### src/rtl/ddr3_cmd_decoder.sv
// DDR3-style command bus receiver: decodes CS/RAS/CAS/WE, tracks per-bank open rows
// and tRCD/tRP spacing, and forwards legal commands through a one-entry valid/ready register.
module ddr3_cmd_decoder #(
  parameter  int ADDR_W    = 14,
  parameter  int NUM_BANKS = 8,
  parameter  int TRCD      = 4,
  parameter  int TRP       = 4,
  localparam int BA_W      = $clog2(NUM_BANKS)
) (
  input  logic                 cpu_clk,
  input  logic                 RESET_N,
  input  logic                 CS_N,
  input  logic                 RAS_N,
  input  logic                 CAS_N,
  input  logic                 WE_N,
  input  logic [BA_W-1:0]      BA,
  input  logic [ADDR_W-1:0]    ADDR,
  output logic                 cmd_valid,
  input  logic                 cmd_ready,
  output logic [2:0]           cmd_type,
  output logic [BA_W-1:0]      cmd_bank,
  output logic [ADDR_W-1:0]    cmd_row,
  output logic [9:0]           cmd_col,
  output logic                 cmd_auto_pre,
  output logic [NUM_BANKS-1:0] bank_open,
  output logic                 err_illegal,
  output logic [2:0]           err_code
);

  localparam int CNT_W = $clog2(((TRCD > TRP) ? TRCD : TRP) + 1);
  localparam logic [CNT_W-1:0] CNT_ZERO = {CNT_W{1'b0}};
  localparam logic [CNT_W-1:0] RCD_LOAD = CNT_W'(TRCD - 1);
  localparam logic [CNT_W-1:0] RP_LOAD  = CNT_W'(TRP - 1);

  localparam logic [2:0] T_NONE = 3'd0;
  localparam logic [2:0] T_ACT  = 3'd1;
  localparam logic [2:0] T_RD   = 3'd2;
  localparam logic [2:0] T_WR   = 3'd3;
  localparam logic [2:0] T_PRE  = 3'd4;
  localparam logic [2:0] T_PREA = 3'd5;
  localparam logic [2:0] T_REF  = 3'd6;
  localparam logic [2:0] T_MRS  = 3'd7;

  localparam logic [2:0] E_NONE     = 3'd0;
  localparam logic [2:0] E_OVERFLOW = 3'd1;
  localparam logic [2:0] E_CLOSED   = 3'd2;
  localparam logic [2:0] E_OPEN     = 3'd3;
  localparam logic [2:0] E_TRCD     = 3'd4;
  localparam logic [2:0] E_TRP      = 3'd5;
  localparam logic [2:0] E_REF_OPEN = 3'd6;

  logic                             cmd_valid_q, cmd_valid_d;
  logic [2:0]                       cmd_type_q, cmd_type_d;
  logic [BA_W-1:0]                  cmd_bank_q, cmd_bank_d;
  logic [ADDR_W-1:0]                cmd_row_q, cmd_row_d;
  logic [9:0]                       cmd_col_q, cmd_col_d;
  logic                             cmd_auto_pre_q, cmd_auto_pre_d;
  logic [NUM_BANKS-1:0]             bank_open_q, bank_open_d;
  logic [NUM_BANKS-1:0][ADDR_W-1:0] row_q, row_d;
  logic [NUM_BANKS-1:0][CNT_W-1:0]  rcd_q, rcd_d;
  logic [NUM_BANKS-1:0][CNT_W-1:0]  rp_q, rp_d;
  logic                             err_illegal_q, err_illegal_d;
  logic [2:0]                       err_code_q, err_code_d;

  logic [2:0] dec_type_s;
  logic [2:0] err_s;
  logic       legal_s;
  logic       is_col_s;

  // Decode the sampled bus, check legality, and compute next bank and output state.
  always_comb begin
    case ({CS_N, RAS_N, CAS_N, WE_N})
      4'b0011: dec_type_s = T_ACT;
      4'b0101: dec_type_s = T_RD;
      4'b0100: dec_type_s = T_WR;
      4'b0010: dec_type_s = ADDR[10] ? T_PREA : T_PRE;
      4'b0001: dec_type_s = T_REF;
      4'b0000: dec_type_s = T_MRS;
      default: dec_type_s = T_NONE;
    endcase

    is_col_s = (dec_type_s == T_RD) || (dec_type_s == T_WR);

    // Overflow outranks state errors, which outrank timing errors.
    err_s = E_NONE;
    if (dec_type_s == T_NONE) begin
      err_s = E_NONE;
    end else if (cmd_valid_q && !cmd_ready) begin
      err_s = E_OVERFLOW;
    end else begin
      case (dec_type_s)
        T_ACT: begin
          if (bank_open_q[BA])            err_s = E_OPEN;
          else if (rp_q[BA] != CNT_ZERO)  err_s = E_TRP;
          else                            err_s = E_NONE;
        end
        T_RD, T_WR: begin
          if (!bank_open_q[BA])           err_s = E_CLOSED;
          else if (rcd_q[BA] != CNT_ZERO) err_s = E_TRCD;
          else                            err_s = E_NONE;
        end
        T_REF: begin
          if (|bank_open_q)               err_s = E_REF_OPEN;
          else                            err_s = E_NONE;
        end
        default:                          err_s = E_NONE;
      endcase
    end
    legal_s = (dec_type_s != T_NONE) && (err_s == E_NONE);

    bank_open_d = bank_open_q;
    row_d       = row_q;
    for (int i = 0; i < NUM_BANKS; i++) begin
      rcd_d[i] = (rcd_q[i] != CNT_ZERO) ? (rcd_q[i] - CNT_W'(1)) : CNT_ZERO;
      rp_d[i]  = (rp_q[i]  != CNT_ZERO) ? (rp_q[i]  - CNT_W'(1)) : CNT_ZERO;
    end

    if (legal_s) begin
      case (dec_type_s)
        T_ACT: begin
          bank_open_d[BA] = 1'b1;
          row_d[BA]       = ADDR;
          rcd_d[BA]       = RCD_LOAD;
        end
        T_PRE: begin
          bank_open_d[BA] = 1'b0;
          rp_d[BA]        = RP_LOAD;
        end
        T_PREA: begin
          for (int i = 0; i < NUM_BANKS; i++) begin
            bank_open_d[i] = 1'b0;
            rp_d[i]        = RP_LOAD;
          end
        end
        T_RD, T_WR: begin
          if (ADDR[10]) begin
            bank_open_d[BA] = 1'b0;
            rp_d[BA]        = RP_LOAD;
          end else begin
            bank_open_d[BA] = bank_open_q[BA];
          end
        end
        default: begin
          bank_open_d = bank_open_q;
        end
      endcase
    end else begin
      bank_open_d = bank_open_q;
    end

    cmd_valid_d    = cmd_valid_q;
    cmd_type_d     = cmd_type_q;
    cmd_bank_d     = cmd_bank_q;
    cmd_row_d      = cmd_row_q;
    cmd_col_d      = cmd_col_q;
    cmd_auto_pre_d = cmd_auto_pre_q;
    if (legal_s) begin
      cmd_valid_d    = 1'b1;
      cmd_type_d     = dec_type_s;
      cmd_bank_d     = BA;
      cmd_col_d      = is_col_s ? ADDR[9:0] : 10'd0;
      cmd_auto_pre_d = is_col_s && ADDR[10];
      if (dec_type_s == T_ACT)  cmd_row_d = ADDR;
      else if (is_col_s)        cmd_row_d = row_q[BA];
      else                      cmd_row_d = {ADDR_W{1'b0}};
    end else if (cmd_ready) begin
      cmd_valid_d = 1'b0;
    end else begin
      cmd_valid_d = cmd_valid_q;
    end

    err_illegal_d = (err_s != E_NONE);
    err_code_d    = (err_s != E_NONE) ? err_s : err_code_q;
  end

  // State and output registers.
  always_ff @(posedge cpu_clk or negedge RESET_N) begin
    if (!RESET_N) begin
      cmd_valid_q    <= 1'b0;
      cmd_type_q     <= 3'd0;
      cmd_bank_q     <= {BA_W{1'b0}};
      cmd_row_q      <= {ADDR_W{1'b0}};
      cmd_col_q      <= 10'd0;
      cmd_auto_pre_q <= 1'b0;
      bank_open_q    <= {NUM_BANKS{1'b0}};
      row_q          <= {(NUM_BANKS*ADDR_W){1'b0}};
      rcd_q          <= {(NUM_BANKS*CNT_W){1'b0}};
      rp_q           <= {(NUM_BANKS*CNT_W){1'b0}};
      err_illegal_q  <= 1'b0;
      err_code_q     <= 3'd0;
    end else begin
      cmd_valid_q    <= cmd_valid_d;
      cmd_type_q     <= cmd_type_d;
      cmd_bank_q     <= cmd_bank_d;
      cmd_row_q      <= cmd_row_d;
      cmd_col_q      <= cmd_col_d;
      cmd_auto_pre_q <= cmd_auto_pre_d;
      bank_open_q    <= bank_open_d;
      row_q          <= row_d;
      rcd_q          <= rcd_d;
      rp_q           <= rp_d;
      err_illegal_q  <= err_illegal_d;
      err_code_q     <= err_code_d;
    end
  end

  assign cmd_valid    = cmd_valid_q;
  assign cmd_type     = cmd_type_q;
  assign cmd_bank     = cmd_bank_q;
  assign cmd_row      = cmd_row_q;
  assign cmd_col      = cmd_col_q;
  assign cmd_auto_pre = cmd_auto_pre_q;
  assign bank_open    = bank_open_q;
  assign err_illegal  = err_illegal_q;
  assign err_code     = err_code_q;

endmodule

### config.mk
export PLATFORM = ihp-sg13g2
export DESIGN_NAME = ddr3_cmd_decoder
export DESIGN_NICKNAME = d
export VERILOG_FILES = /design/src/rtl/ddr3_cmd_decoder.sv
export SDC_FILE = /design/constraint.sdc
export NUM_CORES = 1
export LEC_CHECK = 0
export ABC_AREA = 0
export BUFFER_PORTS_ARGS = -buffer_cell sg13g2_buf_1
export CORE_ASPECT_RATIO = 2
export CORE_MARGIN = 22
export CORE_UTILIZATION = 40
export CTS_BUF_LIST = sg13g2_buf_8
export CTS_CLUSTER_SIZE = 5
export DETAILED_ROUTE_END_ITERATION = 10
export SYNTH_ARGS = -nofsm -noshare
export SYNTH_HDL_FRONTEND = slang
export SYNTH_SLANG_ARGS = --single-unit
export TNS_END_PERCENT = 100
### constraint.sdc
create_clock -name cpu_clk -period 2.4 [get_ports cpu_clk]
set_input_delay 0 -clock cpu_clk [delete_from_list [all_inputs] [get_ports cpu_clk]]
set_output_delay 0 -clock cpu_clk [all_outputs]
set_load 0.03 [all_outputs]
---- Word level (Yosys, flattened, before mapping) ----
Cells that the tools add are included.
cells by class
  add/sub/neg operators ................... 16
  $lt $le $gt $ge ......................... 2
  equality and inequality tests ........... 11
  muxes and demuxes ....................... 54
  bitwise gates (word level) .............. 8
  reductions and logical operators ........ 35
operator list
  kind                                                                    number
  112-bit bitwise mux                                                     1
  24-bit 2-to-1 mux                                                       4
  3-bit 2-to-1 mux                                                        26
  24-bit one-hot mux with 3 select lines                                  1
  3-bit nonzero test                                                      20
  14-bit 2-to-1 mux                                                       4
  3-bit by 1-bit subtractor with 3-bit output (second input constant)     16
  14-bit binary-select mux with 3-bit select                              1
  14-bit demux with 3-bit select                                          1
  16-bit bitwise OR                                                       2
  8-bit one-hot mux with 4 select lines                                   1
  8-bit bitwise AND                                                       3
  3-bit binary-select mux with 3-bit select                               2
  3-bit one-hot mux with 6 select lines                                   1
  8-bit inverter                                                          2
  10-bit 2-to-1 mux                                                       1
  3-bit demux with 3-bit select                                           1
  3-bit equality test (second input constant)                             3
  3-bit one-hot mux with 3 select lines                                   1
  8-bit bitwise mux                                                       1
  4-bit by 2-bit equality test with 1-bit output (second input constant)  2
  4-bit by 3-bit equality test with 1-bit output (second input constant)  2
  8-bit 2-to-1 mux                                                        1
  8-bit bitwise OR                                                        1
  other kinds (18)                                                        28
word-level totals
  register bits after elaboration ......... 204
  output and inout port bits .............. 44
  word-level logic and storage cells ...... 159

---- Longest topological paths before layout ----
Gate-level depths: netlist (run 1).
  depth in word-level cells ............... 11
  mapped depth ............................ 14

---- Worst setup path after synthesis (run 1) ----
OpenSTA, ideal clock, no wires.
  path kind ............................... register to register
  start point ............................. reg bank_open_q[3], in the netlist bank_open[3]
  end point ............................... reg row_q[90] (netlist bit)
  setup time .............................. 0.118 ns
  arrival ................................. 1.664 ns
  data required time ...................... 2.282 ns
  path slack .............................. 0.618 ns
  stages on the path, launching flop included .. 12
  path through ............................ dfrbpq_1 -> mux4_1 -> mux2_1 -> buf_2 -> a221oi_1 -> and4_1 -> buf_8 -> buf_16 -> nand3_1 -> buf_4 -> buf_16 -> mux2_1
between the ends
  cells in the longest elaborated chain, start to end .. 9
ends and longest elaborated chain
  item                                       RTL line  RTL
  from (decl)                                58        logic [NUM_BANKS-1:0] bank_open_q, bank_open_d;
  from (signal assigned)                     185       bank_open_q <= {NUM_BANKS{1'b0}};
  from (signal assigned)                     198       bank_open_q <= bank_open_d;
  1-bit binary-select mux with 3-bit select  93, 98
  1-bit 2-to-1 mux (implied by the code)     93, 98
  3-bit 2-to-1 mux (on tied branches)        98, 93
  3-bit one-hot mux with 3 select lines (*)  91        case (dec_type_s)
  3-bit 2-to-1 mux (*)                       88        end else if (cmd_valid_q && !cmd_ready) begin
  3-bit 2-to-1 mux (*)                       86        if (dec_type_s == T_NONE) begin
  3-bit zero test (*)                        109       legal_s = (dec_type_s != T_NONE) && (err_s == E_NONE);
  1-bit logical AND (*)                      109
  2-bit AND reduction (no line) (*)          --
  to (signal assigned)                       186       row_q <= {(NUM_BANKS*ADDR_W){1'b0}};
  to (signal assigned)                       199       row_q <= row_d;
  to (decl)                                  59        logic [NUM_BANKS-1:0][ADDR_W-1:0] row_q, row_d;
Every way passes the cells marked *; elsewhere a longest branch is shown, timed or not. The select of a mux whose other input is x is not followed.
A chain may end at the register's enable or synchronous reset.

---- Worst setup path in the final report (run 1) ----
  start point ............................. reg bank_open_q[7], in the netlist bank_open[7]
  end point ............................... reg row_q[67] (netlist bit)
The elaborated chain is that of the path after synthesis.

==> out/results.txt, run 1 <==
The top cell types in the final layout, fill and taps aside, are sg13g2_dfrbpq_1, sg13g2_buf_1, sg13g2_mux2_1. The Yosys warning count is 1, and the floorplan row count is 77. The path with the worst hold slack has its endpoint at cmd_bank[0]. Synthesis inferred 204 register bits. The run gives 0 as the final count of hold timing violations. Setup repair after global routing left no endpoint under its margin. Cell at the root of the clock tree: sg13g2_buf_8. The run finished with clean final reports. The number of iterations in the first detailed-routing pass was 5. The run gives 0 ps as the final-layout setup total negative slack.

In this run the deepest clock path goes through 3 buffers. A synthesized cell averages 20.2 µm². The detail route stage leaves a number of antenna-violating nets equal to 0.

Full die area: 0.0649 mm². The final layout contains 1062 nets. Clock-pin slew was measured on the worst setup and hold paths at 30 ps.

Cells with a size suffix above 1 make up 7.47% of the layout. The library cell used most frequently in the layout, excluding fill and tap cells, is sg13g2_dfrbpq_1. After global routing the overflow that remains totals 0.

The HPWL after detailed placement is 27200 µm. The initial antenna violation count is 0, and the number of port buffers is 67. CTS saw 204 sinks. The remaining design rule violation count came out at 0. Measured against its own limit, the worst slew margin works out to 81.2%. For this block, the via count after detailed routing is 7303. Along the worst hold path, the cell count comes to 2.

The total power after layout is 8.07 mW, and the register area share after synthesis is 57.4%. The tools report the worst clock skew as 8.46 ps. The filler cell count in the final layout is 2485, and the starting density of the core is 40.6%. The buffers plus inverters on the worst setup path is 3. Relative to the synthesized area, the layout overhead comes to 11.6%.

For this design, the slowest cell found on the critical path is sg13g2_a221oi_1. The floorplan step defined a core boundary enclosing 0.0429 mm². Entering global routing, the biggest net connects 9 pins. The overall die width was 192 µm; the leakage power summed over all cells was 1580 nW. The number of buffers added by the clock tree synthesis step was 50.

For the worst-skew pair, the clock arrives at the later sink with an insertion delay of 290 ps. The number of cells on the worst reg-to-reg path came out at 9. Post-CTS timing repair inserted 0 buffers for setup. Setup violations remaining at the end of the flow were counted as 0. The critical path in this run is classified as reg -> reg.

The clock tree synthesis step divided the H-tree into 3 levels. The synthesized netlist contains 32 unique library cells. Start of the worst register-to-register path: bank_open[7]. The wire length after detailed routing is 36300 µm. Final weighted congestion of routability-driven global placement: 0.494. The detailed router finished its first iteration with 332 violations. The worst setup path is launched from a flop. The hold path startpoint was BA[0].

At the pin with the least slew margin, the transition time is 472 ps. The number of max-fanout violations in the final report is 0, and the die boundary height is 339 µm. The logs give 7.37% for the overall fraction of global-route tracks in use and 884 for the net count after synthesis. IR analysis of the VDD net gives a maximum drop of 10.7 mV. The tools report the number of global-route vias before repair as 7326. The logs give 53900 µm for the global-route wire length before repair and 2570 ps for the data required time of the critical path.

The endpoint identified for the worst register-to-register timing path is row_q[67]. In the finished design, the share of the clock period the worst path needs comes to 89.1%. Dividing the detail-routed wire length by the instance count gives 34.7 µm. For this run, the slowest stage of the critical path takes 290 ps. The detailed-route vias per instance is 7.00.

The class of the tightest hold or removal check is in -> reg. The tool flagged a number of max-cap violations equal to 0. The mapped netlist covers 0.0174 mm².

Synthesis handed over a netlist of 860 instances. STA classifies the critical path endpoint as a flop. The placed instances occupy a cell area of 0.0178 mm².

The final count of pins violating max slew was 0. Timing would allow up to 468 MHz. For the worst setup path, the data arrival time is 2310 ps. During I/O placement, the number of pins put on the boundary was 68.

The smallest clock period supported by the final layout is computed as 2140 ps. Traced cell by cell, the critical path runs through mux4_1, mux2_1, a221oi_1, nand4_1, buf_1, nor3_2, buf_1, buf_2, mux2_1. The worst setup slack for register-to-register paths was 260 ps; the highest fanout seen on the critical path was 8. Tap insertion was completed with 0 tapcells.

The top cell family by delay on the critical path is multiplexers. TritonCTS built the clock tree. The repair_antennas step left the layout with diodes totalling 0. Among all flip-flop cells after synthesis, the most frequent one is sg13g2_dfrbpq_1. The power per cell area is 415 mW/mm², and the final instance area is 0.0194 mm².
==> where the power goes <==
group	internal [mW]	total, mW	switching, mW
Clock	1.74	2.73	0.993
Combinational	0.164	0.466	0.301
Sequential	4.81	4.87	0.0580
Total	6.71	8.07	1.35
==> routing by layer <==
| metal | up-vias | share of wire [%] | wire length [µm] | global-route usage (%) |
|---|---|---|---|---|
| Metal2 | 3464 | 55 | 19800 | 19.7 |
| Metal5 | - | 0.019 | 7 | 0 |
| Metal1 | 3617 | - | - | - |
| Metal4 | 6 | 5.8 | 2100 | 0.844 |
| Metal3 | 216 | 39 | 14300 | 10.0 |
==> registers in the layout, summed over array words and instances (netlist names), 3 cells and up <==
signal,count
rp_q,24
cmd_type,3
rcd_q,24
cmd_col,10
err_code,3
cmd_bank,3
cmd_row,14
row_q,112
bank_open,8
==> repair_timing <==
item,4_1_cts,5_1_grt
hold buffers,14,0
gates resized for setup,0,0
endpoints found under the hold margin,30,0
==> through the flow <==
step	setup WS (ps)	hold WS, ps	utilization, %	instances
2_1_floorplan	618	97.0	-	860
3_3_place_gp	219	207	41.6	972
3_5_place_dp	186	207	41.6	972
4_1_cts	299	38.1	45.3	1044
5_1_grt	111	45.7	45.3	1044
6_report	262	61.9	45.3	1044
==> synth_stat cells (5+ instances only) <==
| master | number | area share [%] |
|---|---|---|
| sg13g2_a21o_1 | 14 | 1.0 |
| sg13g2_nor2_1 | 35 | 1.5 |
| sg13g2_inv_1 | 18 | 0.56 |
| sg13g2_buf_4 | 13 | 1.1 |
| sg13g2_nand4_1 | 17 | 1.1 |
| sg13g2_buf_1 | 47 | 2.0 |
| sg13g2_and2_1 | 11 | 0.57 |
| sg13g2_nor2b_1 | 17 | 0.89 |
| sg13g2_buf_2 | 5 | 0.26 |
| sg13g2_mux2_1 | 115 | 12 |
| sg13g2_nand3b_1 | 8 | 0.58 |
| sg13g2_nor3_1 | 19 | 0.99 |
| sg13g2_nand2_1 | 71 | 3.0 |
| sg13g2_o21ai_1 | 75 | 3.9 |
| sg13g2_a22oi_1 | 79 | 4.9 |
| sg13g2_buf_8 | 9 | 1.2 |
| sg13g2_nand2b_1 | 24 | 1.3 |
| sg13g2_nand3_1 | 31 | 1.6 |
| sg13g2_a21oi_1 | 17 | 0.89 |
| sg13g2_dfrbpq_1 | 204 | 57 |
==> worst register-to-register path, stage delays in order, from the launching register on <==
cell             delay [ps]
sg13g2_dfrbpq_1         220
sg13g2_mux4_1           210
sg13g2_mux2_1           220
sg13g2_a221oi_1         290
sg13g2_nand4_1          200
sg13g2_buf_1            250
sg13g2_nor3_2           120
sg13g2_buf_1            180
sg13g2_buf_2            160
sg13g2_mux2_1           170
==> worst max-delay path by stage <==
stage / to / start / cells past startpoint / slack (ps)
2_1_floorplan: row_q[90] / bank_open[3] / 11 / 620
3_3_place_gp: row_q[110] / BA[0] / 11 / 220
3_5_place_dp: cmd_row[7] / BA[1] / 12 / 190
4_1_cts: row_q[67] / rp_q[6] / 10 / 300
5_1_grt: cmd_row[7] / rp_q[6] / 10 / 110
6_report: row_q[67] / bank_open[7] / 9 / 260
==> area by class of cell <==
class	instances	area [µm²]	area share [%]
Inverter	18	98.0	0.505
Clock inverter	1	5.44	0.0280
Multi-Input combinational cell	560	6340	32.7
Timing Repair Buffer	204	1630	8.40
Clock buffer	57	1340	6.92
Sequential cell	204	9990	51.5
==> logic make-up (layout without fill, tap and decap cells) <==
logic type / count (synthesis) / in the layout / synth area share, %
buf+inv: 96 / 280 / 6.13
mux: 117 / 117 / 12.4
flops: 204 / 204 / 57.4
simple gates: 255 / 255 / 13.0
compound gates: 188 / 188 / 11.0
No activity file was read; power rests on OpenSTA's default activity.
==> inputs of run 2 (changes only) <==
==> constraint.sdc (replaced) <==
create_clock -name cpu_clk -period 2.4 [get_ports cpu_clk]
set_input_delay 0.24 -clock cpu_clk [delete_from_list [all_inputs] [get_ports cpu_clk]]
set_output_delay 0.24 -clock cpu_clk [all_outputs]
set_load 0.03 [all_outputs]
==> run 2 against run 1 <==
  * Worst setup slack improved by 110 ps
  * Clock skew rose by 4.7 ps
  * Global-route usage rose by 0.087 points
  * Register-to-register slack improved by 110 ps
  * Sequential share of layout area rose by 0.19 points
  * Wire length fell by 0.51%
  * First-iteration DRC count rose by 77%
  * Via count fell by 0.73%
  * Final area fell by 0.36%
  * Utilization fell by 0.16 points
  * Largest cell class unchanged
  * Non-clock buffer count fell by 8
==> out/results.txt, run 2 (synthesis gave the netlist of run 1 again) <==
The tools report the floorplan row count as 77 (unchanged). The final count of pins violating max slew was 0 (unchanged); the number of port buffers was 67 (unchanged). The tools report the global-route wire length before repair as 54200 µm (+0.64%). TritonCTS built the clock tree.

Final worst-path setup slack: 370 ps (+107 ps). The number of iterations in the first detailed-routing pass is 5 (unchanged), and the power per cell area is 416 mW/mm² (+0.25%). The tools report the initial antenna violation count as 0 (unchanged). For the wire length after detailed routing, the log shows 36100 µm (-0.51%). The run gives 13.1 ps (+4.69 ps) as the worst clock skew.

The starting density of the core is 40.6% (unchanged), and the number of antenna-violating nets in the routed design is 0 (unchanged). The run gives 0 ps (unchanged) as the final-layout setup total negative slack. Antenna diode count: 0 (unchanged).

The total power after layout came out at 8.06 mW (-0.11%). The number of cells on the worst reg-to-reg path is 8 (-1). The logs give 3 (unchanged) for the maximum clock insertion buffer count and 34.0% (about the same) for the clock power share. The final number of setup-violating endpoints came out at 0 (unchanged). Largest net degree at the start of global routing: 9 (unchanged). The die boundary height is 339 µm (unchanged), and the data arrival time of the critical path is 2200 ps (-110 ps). Register ranked first by flip-flop count: row_q. The run gives 105 ps (-80.6 ps) as the worst slack after detailed placement. Setup repair after global routing left no endpoint under its margin. The post-CTS repair timing setup buffer count was 0 (unchanged). The number of global-route vias before repair was 7241 (-1.2%); the worst stage delay on the critical path was 330 ps (+40 ps). The worst voltage drop across the vdd grid is 6.00 mV (-44%), and the maximum frequency from static timing analysis is 493 MHz (+5.3%). The final count of hold timing violations was 0 (unchanged).

Final weighted congestion of routability-driven global placement: 0.485 (-1.9%). The run gives 0.0180 mm² (+0.88%) as the placed cell area. Data required time of the critical path: 2570 ps (about the same). The largest registers in the layout are row_q (112), rcd_q (24), rp_q (24). The remaining design rule violation count came out at 0 (unchanged).

The run gives 0.0649 mm² (unchanged) as the full die area. For the combinational group share of total power, the log shows 5.6% (-0.2 points). The logs give 60.4% (about the same) for the relative contribution of sequential cells to total power and 0 (unchanged) for the number of well taps. The number of clock sinks is 204 (unchanged). The critical path goes through nor3_1, a21o_1, a221oi_1, a221oi_1, and4_1, nand3_1, buf_4, mux2_1. The average detailed-routed wire length per instance was 34.8 µm (+0.26%); the overall die width was 192 µm (unchanged).

The leakage power summed over all cells is 1580 nW (-0.16%), and the H-tree depth is 3 (unchanged). The logs give 27200 µm (-0.23%) for the half-perimeter wire length after placement and 7.46% (+0.087 points) for the overall fraction of global-route tracks in use. The flow ran to the end, and the final reports show no timing, DRC or antenna violations. The switching power is 1.35 mW (about the same), and the number of top-level pins is 68 (unchanged).

The library cell used most frequently in the layout, excluding fill and tap cells, is sg13g2_dfrbpq_1. The number of nets in the final layout is 1054 (-0.75%). Compared with the post-synthesis result, the final layout area differs by 11.2%. The worst setup path is captured at a flop. The max capacitance violation total is 0 (unchanged), and the measured slew at the worst slew-check pin is 469 ps (-3.41 ps).

The tools report the quantity of gates resized following cts as 0 (unchanged). The tools report the total congestion overflow after global routing as 0 (unchanged). The highest fanout seen on the critical path came out at 8 (unchanged).

The final instance area is 0.0193 mm² (-0.36%), and the latest clock arrival within the worst-skew pair is 300 ps (about the same). The tools report the number of buffers added by the clock tree synthesis step as 50 (unchanged). The switching part of the total works out to 16.8% (about the same). The final critical-path required period was 2030 ps (-107 ps). The tree is rooted in a sg13g2_buf_8. The logs give 7250 (-0.73%) for the number of vias in the routed layout and 586 (+77%) for the iteration-0 DRC count of the detailed router. The kind of critical path is reg -> reg. The final clock period utilization by the worst path was 84.6% (-4.5 points); the tightest slew margin relative to the limit was 81.3% (+0.14 points).

Cell depth of the worst hold path: 3 (+1). The share of post-route cells with drive strength above 1 works out to 8.11% (+0.64 points). Class of the tightest hold or removal check: in -> reg. Cell internal power dissipation: 6.70 mW (-0.12%).

The clock transition at the register clock pins on the worst setup and hold paths after CTS was 30 ps (about the same). The number of flip-flops under the largest register name came out at 112 (unchanged). The number of max-fanout violations in the final report was 0 (unchanged). The tools report the number of buffers added to fix hold violations after cts as 0 (-14). The placeable core area is 0.0429 mm² (unchanged). The type of origin of the critical path was a flop. The detailed-route vias per instance is 7.00 (about the same). The top cell types in the final layout, fill and taps aside, are sg13g2_dfrbpq_1, sg13g2_buf_1, sg13g2_mux2_1.

By instance count, the cell type seen most on the critical path is sg13g2_a221oi_1. The library cell contributing the largest single delay on the critical path was sg13g2_and4_1.
[run 2: path summary, 6_finish.rpt]
| kind | start | endpoint | slack, ps |
|---|---|---|---|
| setup / recovery | rp_q[10] | row_q[95] | 370 |
| max in group asynchronous | RESET_N | cmd_col[4] | 1310 |
| hold reg to reg | cmd_row[0] | cmd_row[0] | 280 |
| min in group asynchronous | RESET_N | rcd_q[1] | 490 |
| hold / removal | ADDR[8] | cmd_col[8] | 160 |
| setup reg to reg | rp_q[10] | row_q[95] | 370 |
[run 2: metal layers]
metal	up-vias	track usage, %	part of all wire (%)	routed length, µm
Metal1	3600	-	-	-
Metal2	3392	20.5	55	19900
Metal3	256	9.96	39	13900
Metal4	2	0.527	6.3	2270
Metal5	-	0	0.0028	1
[run 2: power groups by stage]
stage          sequential, mW  clock, mW  combinational, mW
2_1_floorplan            4.95          0              0.229
3_3_place_gp             4.90          0              0.455
3_5_place_dp             4.91          0              0.459
4_1_cts                  4.87       2.75              0.461
5_1_grt                  4.88       2.88              0.501
6_report                 4.87       2.74              0.454
[run 2: stage by stage]
step	hold WS, ps	util (%)	instances
final	157	45.1	1036
after floorplan	267	-	860
after global routing	127	45.1	1036
after CTS	131	45.1	1036
after global placement	271	42.0	978
after detailed placement	274	42.0	978
[run 2: layout make-up]
type | instances | area (µm²)
Clock buffer | 57 | 1340
Multi-Input combinational cell | 560 | 6340
Clock inverter | 1 | 5.44
Timing Repair Buffer | 196 | 1560
Inverter | 18 | 98.0
Sequential cell | 204 | 9990
Fill cell | 2520 | 23500
[run 2: worst max-delay path: cells and delay by family (launching register included)]
kind,cells,cell delay [ps]
mux,1,150
buf+inv,1,200
compound gates,3,500
flops,1,210
simple gates,3,860
==> inputs of run 3 (changes only) <==
clock period = 2 ns   (was 2.4 ns; I/O delays follow)
==> run 3 against run 2 <==
  * Register-to-register slack worse by 220 ps
  * Clock power grew 20%
  * Non-clock buffer count grew 34
  * Via count rose by 2.6%
  * Critical path depth grew 2
  * Count of clock-buffer cells in the layout unchanged
  * First-iteration DRC count decreased by 40%
  * Clock skew up 0.70 ps
  * Sequential share of layout area fell by 1.3 points
  * Total power is 20% higher
  * Critical path type unchanged
==> out/results.txt, run 3 (synthesis gave the netlist of run 1 again) <==
Type of origin of the critical path: a flop. The global-route wire length before repair was 55400 µm (+2.2%); the floorplan row count was 77 (unchanged). The overall die width is 192 µm (unchanged). The final critical-path required period works out to 1850 ps (-182 ps).

The tools report the final number of setup-violating endpoints as 0 (unchanged). For the post-layout utilization of the core, the log shows 46.3% (+1.2 points). The number of nets in the final layout came out at 1088 (+3.2%). The logs give 3 (unchanged) for the maximum clock insertion buffer count and 0 (unchanged) for the number of buffers added to fix hold violations after cts. The H-tree depth was 3 (unchanged); the highest fanout seen on the critical path was 8 (unchanged). The cell count after placement is 1011 (+3.4%). TritonCTS built the clock tree.

The latest clock arrival within the worst-skew pair was 290 ps (about the same). For the total congestion overflow after global routing, the log shows 0 (unchanged). For the number of global-route vias before repair, the log shows 7543 (+4.2%).

The kind of cell with the highest combined delay along the critical path is simple AND/OR/NAND/NOR gates. The power per cell area was 488 mW/mm² (+17%); the clock transition at the register clock pins on the worst setup and hold paths after CTS was 30 ps (about the same). The run gives 83.1% (+1.8 points) as the tightest slew margin relative to the limit. The category of the worst setup path capture point is a flop.

The run finished with clean final reports. In this run the clock root is driven by a sg13g2_buf_8. The class of the tightest hold or removal check was in -> reg.

The largest registers in the layout are row_q (112), rcd_q (24), rp_q (24). The logs give 2010 ps (-190 ps) for the data arrival time of the critical path and 2160 ps (-410 ps) for the data required time of the critical path. Leaving out fill and tap cells, the most frequent cell in the layout is sg13g2_dfrbpq_1. The final weighted congestion of routability-driven global placement came out at 0.489 (+0.83%).

The number of clock sinks is 204 (unchanged), and the final worst-path setup slack is 152 ps (-218 ps). The combinational group share of total power came out at 5.9% (+0.3 points). The library cell contributing the largest single delay on the critical path is sg13g2_or4_1.

The logs give 60.3% (about the same) for the relative contribution of sequential cells to total power and 0 (unchanged) for the max capacitance violation total. The starting density of the core was 40.6% (unchanged); the average detailed-routed wire length per instance was 34.1 µm (-2.1%). The number of vias in the routed layout was 7440 (+2.6%); the worst clock skew was 13.8 ps (+0.695 ps). The remaining design rule violation count is 0 (unchanged), and the number of flip-flops under the largest register name is 112 (unchanged). The run gives 50 (unchanged) as the number of buffers added by the clock tree synthesis step. The number of max-fanout violations in the final report was 0 (unchanged).

The sequential standard cell area was 0.00999 mm² (unchanged). The number of iterations in the first detailed-routing pass was 5 (unchanged); the half-perimeter wire length after placement was 27600 µm (+1.5%). Relative to the synthesized area, the layout overhead comes to 14.0%. The antenna diode count came out at 0 (unchanged). Switching part of the total: 16.8% (-0.018 points). Traced cell by cell, the critical path runs through nor2_1, a221oi_1, or4_1, a221oi_1, nand4_1, buf_4, nor3_2, buf_8, buf_8, mux2_1. The critical path is of the reg -> reg type. The tools report the wire length after detailed routing as 36500 µm (+1.1%). Setup repair after global routing left no endpoint under its margin. The number of port buffers is 67 (unchanged). For the maximum frequency from static timing analysis, the log shows 541 MHz (+9.8%).

The worst voltage drop across the vdd grid was 4.80 mV (-20%); the filler cell count in the final layout was 2487 (-1.3%). The overall fraction of global-route tracks in use was 7.53% (+0.070 points); the final clock period utilization by the worst path was 92.4% (+7.8 points). The logs give 0.00635 mm² (+0.11%) for the total area of multi-input combinational cells and 0 ps (unchanged) for the final-layout setup total negative slack. The logs give 0.0429 mm² (unchanged) for the placeable core area and 68 (unchanged) for the number of top-level pins.

The tools report the leakage power summed over all cells as 1560 nW (-1.1%). The worst slack after detailed placement came out at -65.8 ps (-171 ps). The post-layout instance count excluding filler cells was 1070 (+3.3%); the die boundary height was 339 µm (unchanged). The logs give 349 (-40%) for the iteration-0 DRC count of the detailed router and 0 (unchanged) for the final count of pins violating max slew. The detailed-route vias per instance was 6.95 (-0.64%). In the layout the commonest cells are sg13g2_dfrbpq_1, sg13g2_buf_1, sg13g2_mux2_1. The logs give 0.0649 mm² (unchanged) for the full die area and 9 (unchanged) for the largest net degree at the start of global routing.

The measured slew at the worst slew-check pin was 424 ps (-45.2 ps). The worst stage delay on the critical path is 230 ps (-100 ps), and the cell internal power dissipation is 8.06 mW (+20%). The share of post-route cells with drive strength above 1 was 9.91% (+1.8 points); the initial antenna violation count was 0 (unchanged). The register ranked first by flip-flop count is row_q.

The final count of hold timing violations is 0 (unchanged), and the buffers plus inverters on the worst setup path is 3 (+2). The run gives 33.9% (about the same) as the clock power share. Switching power: 1.62 mW (+20%). The number of antenna-violating nets in the routed design is 0 (unchanged). The tools report the number of well taps as 0 (unchanged).
run 3: changes by cell type in the layout (fill, tap and decap cells not counted), sizes merged:
cell / change
buf: +34
run 3: worst min-delay path, stage by stage:
cell and delay [ps]:
sg13g2_buf_1 80, sg13g2_nand2_1 40, sg13g2_o21ai_1 50
run 3: layout make-up:
class / count / area share [%]
Multi-Input combinational cell: 560 / 32.0
Timing Repair Buffer: 230 / 10.3
Clock inverter: 1 / 0.0274
Inverter: 18 / 0.494
Sequential cell: 204 / 50.4
Clock buffer: 57 / 6.78
run 3: worst paths after layout:
path                             startpoint     endpoint  slack (ps)  cells after the start
worst max-delay path                rp_q[6]    row_q[36]         150                     10
worst min-delay path                ADDR[4]   cmd_col[4]         120                      3
worst max register to register      rp_q[6]    row_q[36]         150                     10
worst min register to register  cmd_bank[2]  cmd_bank[2]         280                      2
max in group asynchronous           RESET_N    row_q[82]        1070                      4
min in group asynchronous           RESET_N    row_q[45]         450                      2
run 3: per-stage QoR:
step | hold slack, ps | cell area (µm²) | power [mW]
finish | 117 | 19800 | 9.69
global route | 118 | 19800 | 9.93
CTS | 100 | 19800 | 9.71
detailed placement | 274 | 18500 | 6.46
global placement | 269 | 18500 | 6.45
floorplan | 267 | 17400 | 6.22
run 3: what timing repair did:
action,in CTS,in global routing
resized for setup,0,1
setup endpoints to repair,0,43
hold endpoints to repair,0,0
setup buffers,0,1
run 3: power by group through the flow:
stage	logic (mW)	clock network, mW	registers, mW
finish	0.570	3.28	5.84
detailed placement	0.575	0	5.89
global placement	0.568	0	5.88
floorplan	0.275	0	5.94
CTS	0.577	3.29	5.84
global route	0.630	3.45	5.85
run 3: layer usage:
metal / share of wire, % / routed length (µm) / GRT usage [%] / vias up
Metal5: 0.17 / 61 / 0 / -
Metal4: 5.8 / 2100 / 0.419 / 8
Metal3: 39 / 14100 / 10.2 / 264
Metal2: 56 / 20300 / 20.7 / 3505
Metal1: - / - / - / 3663
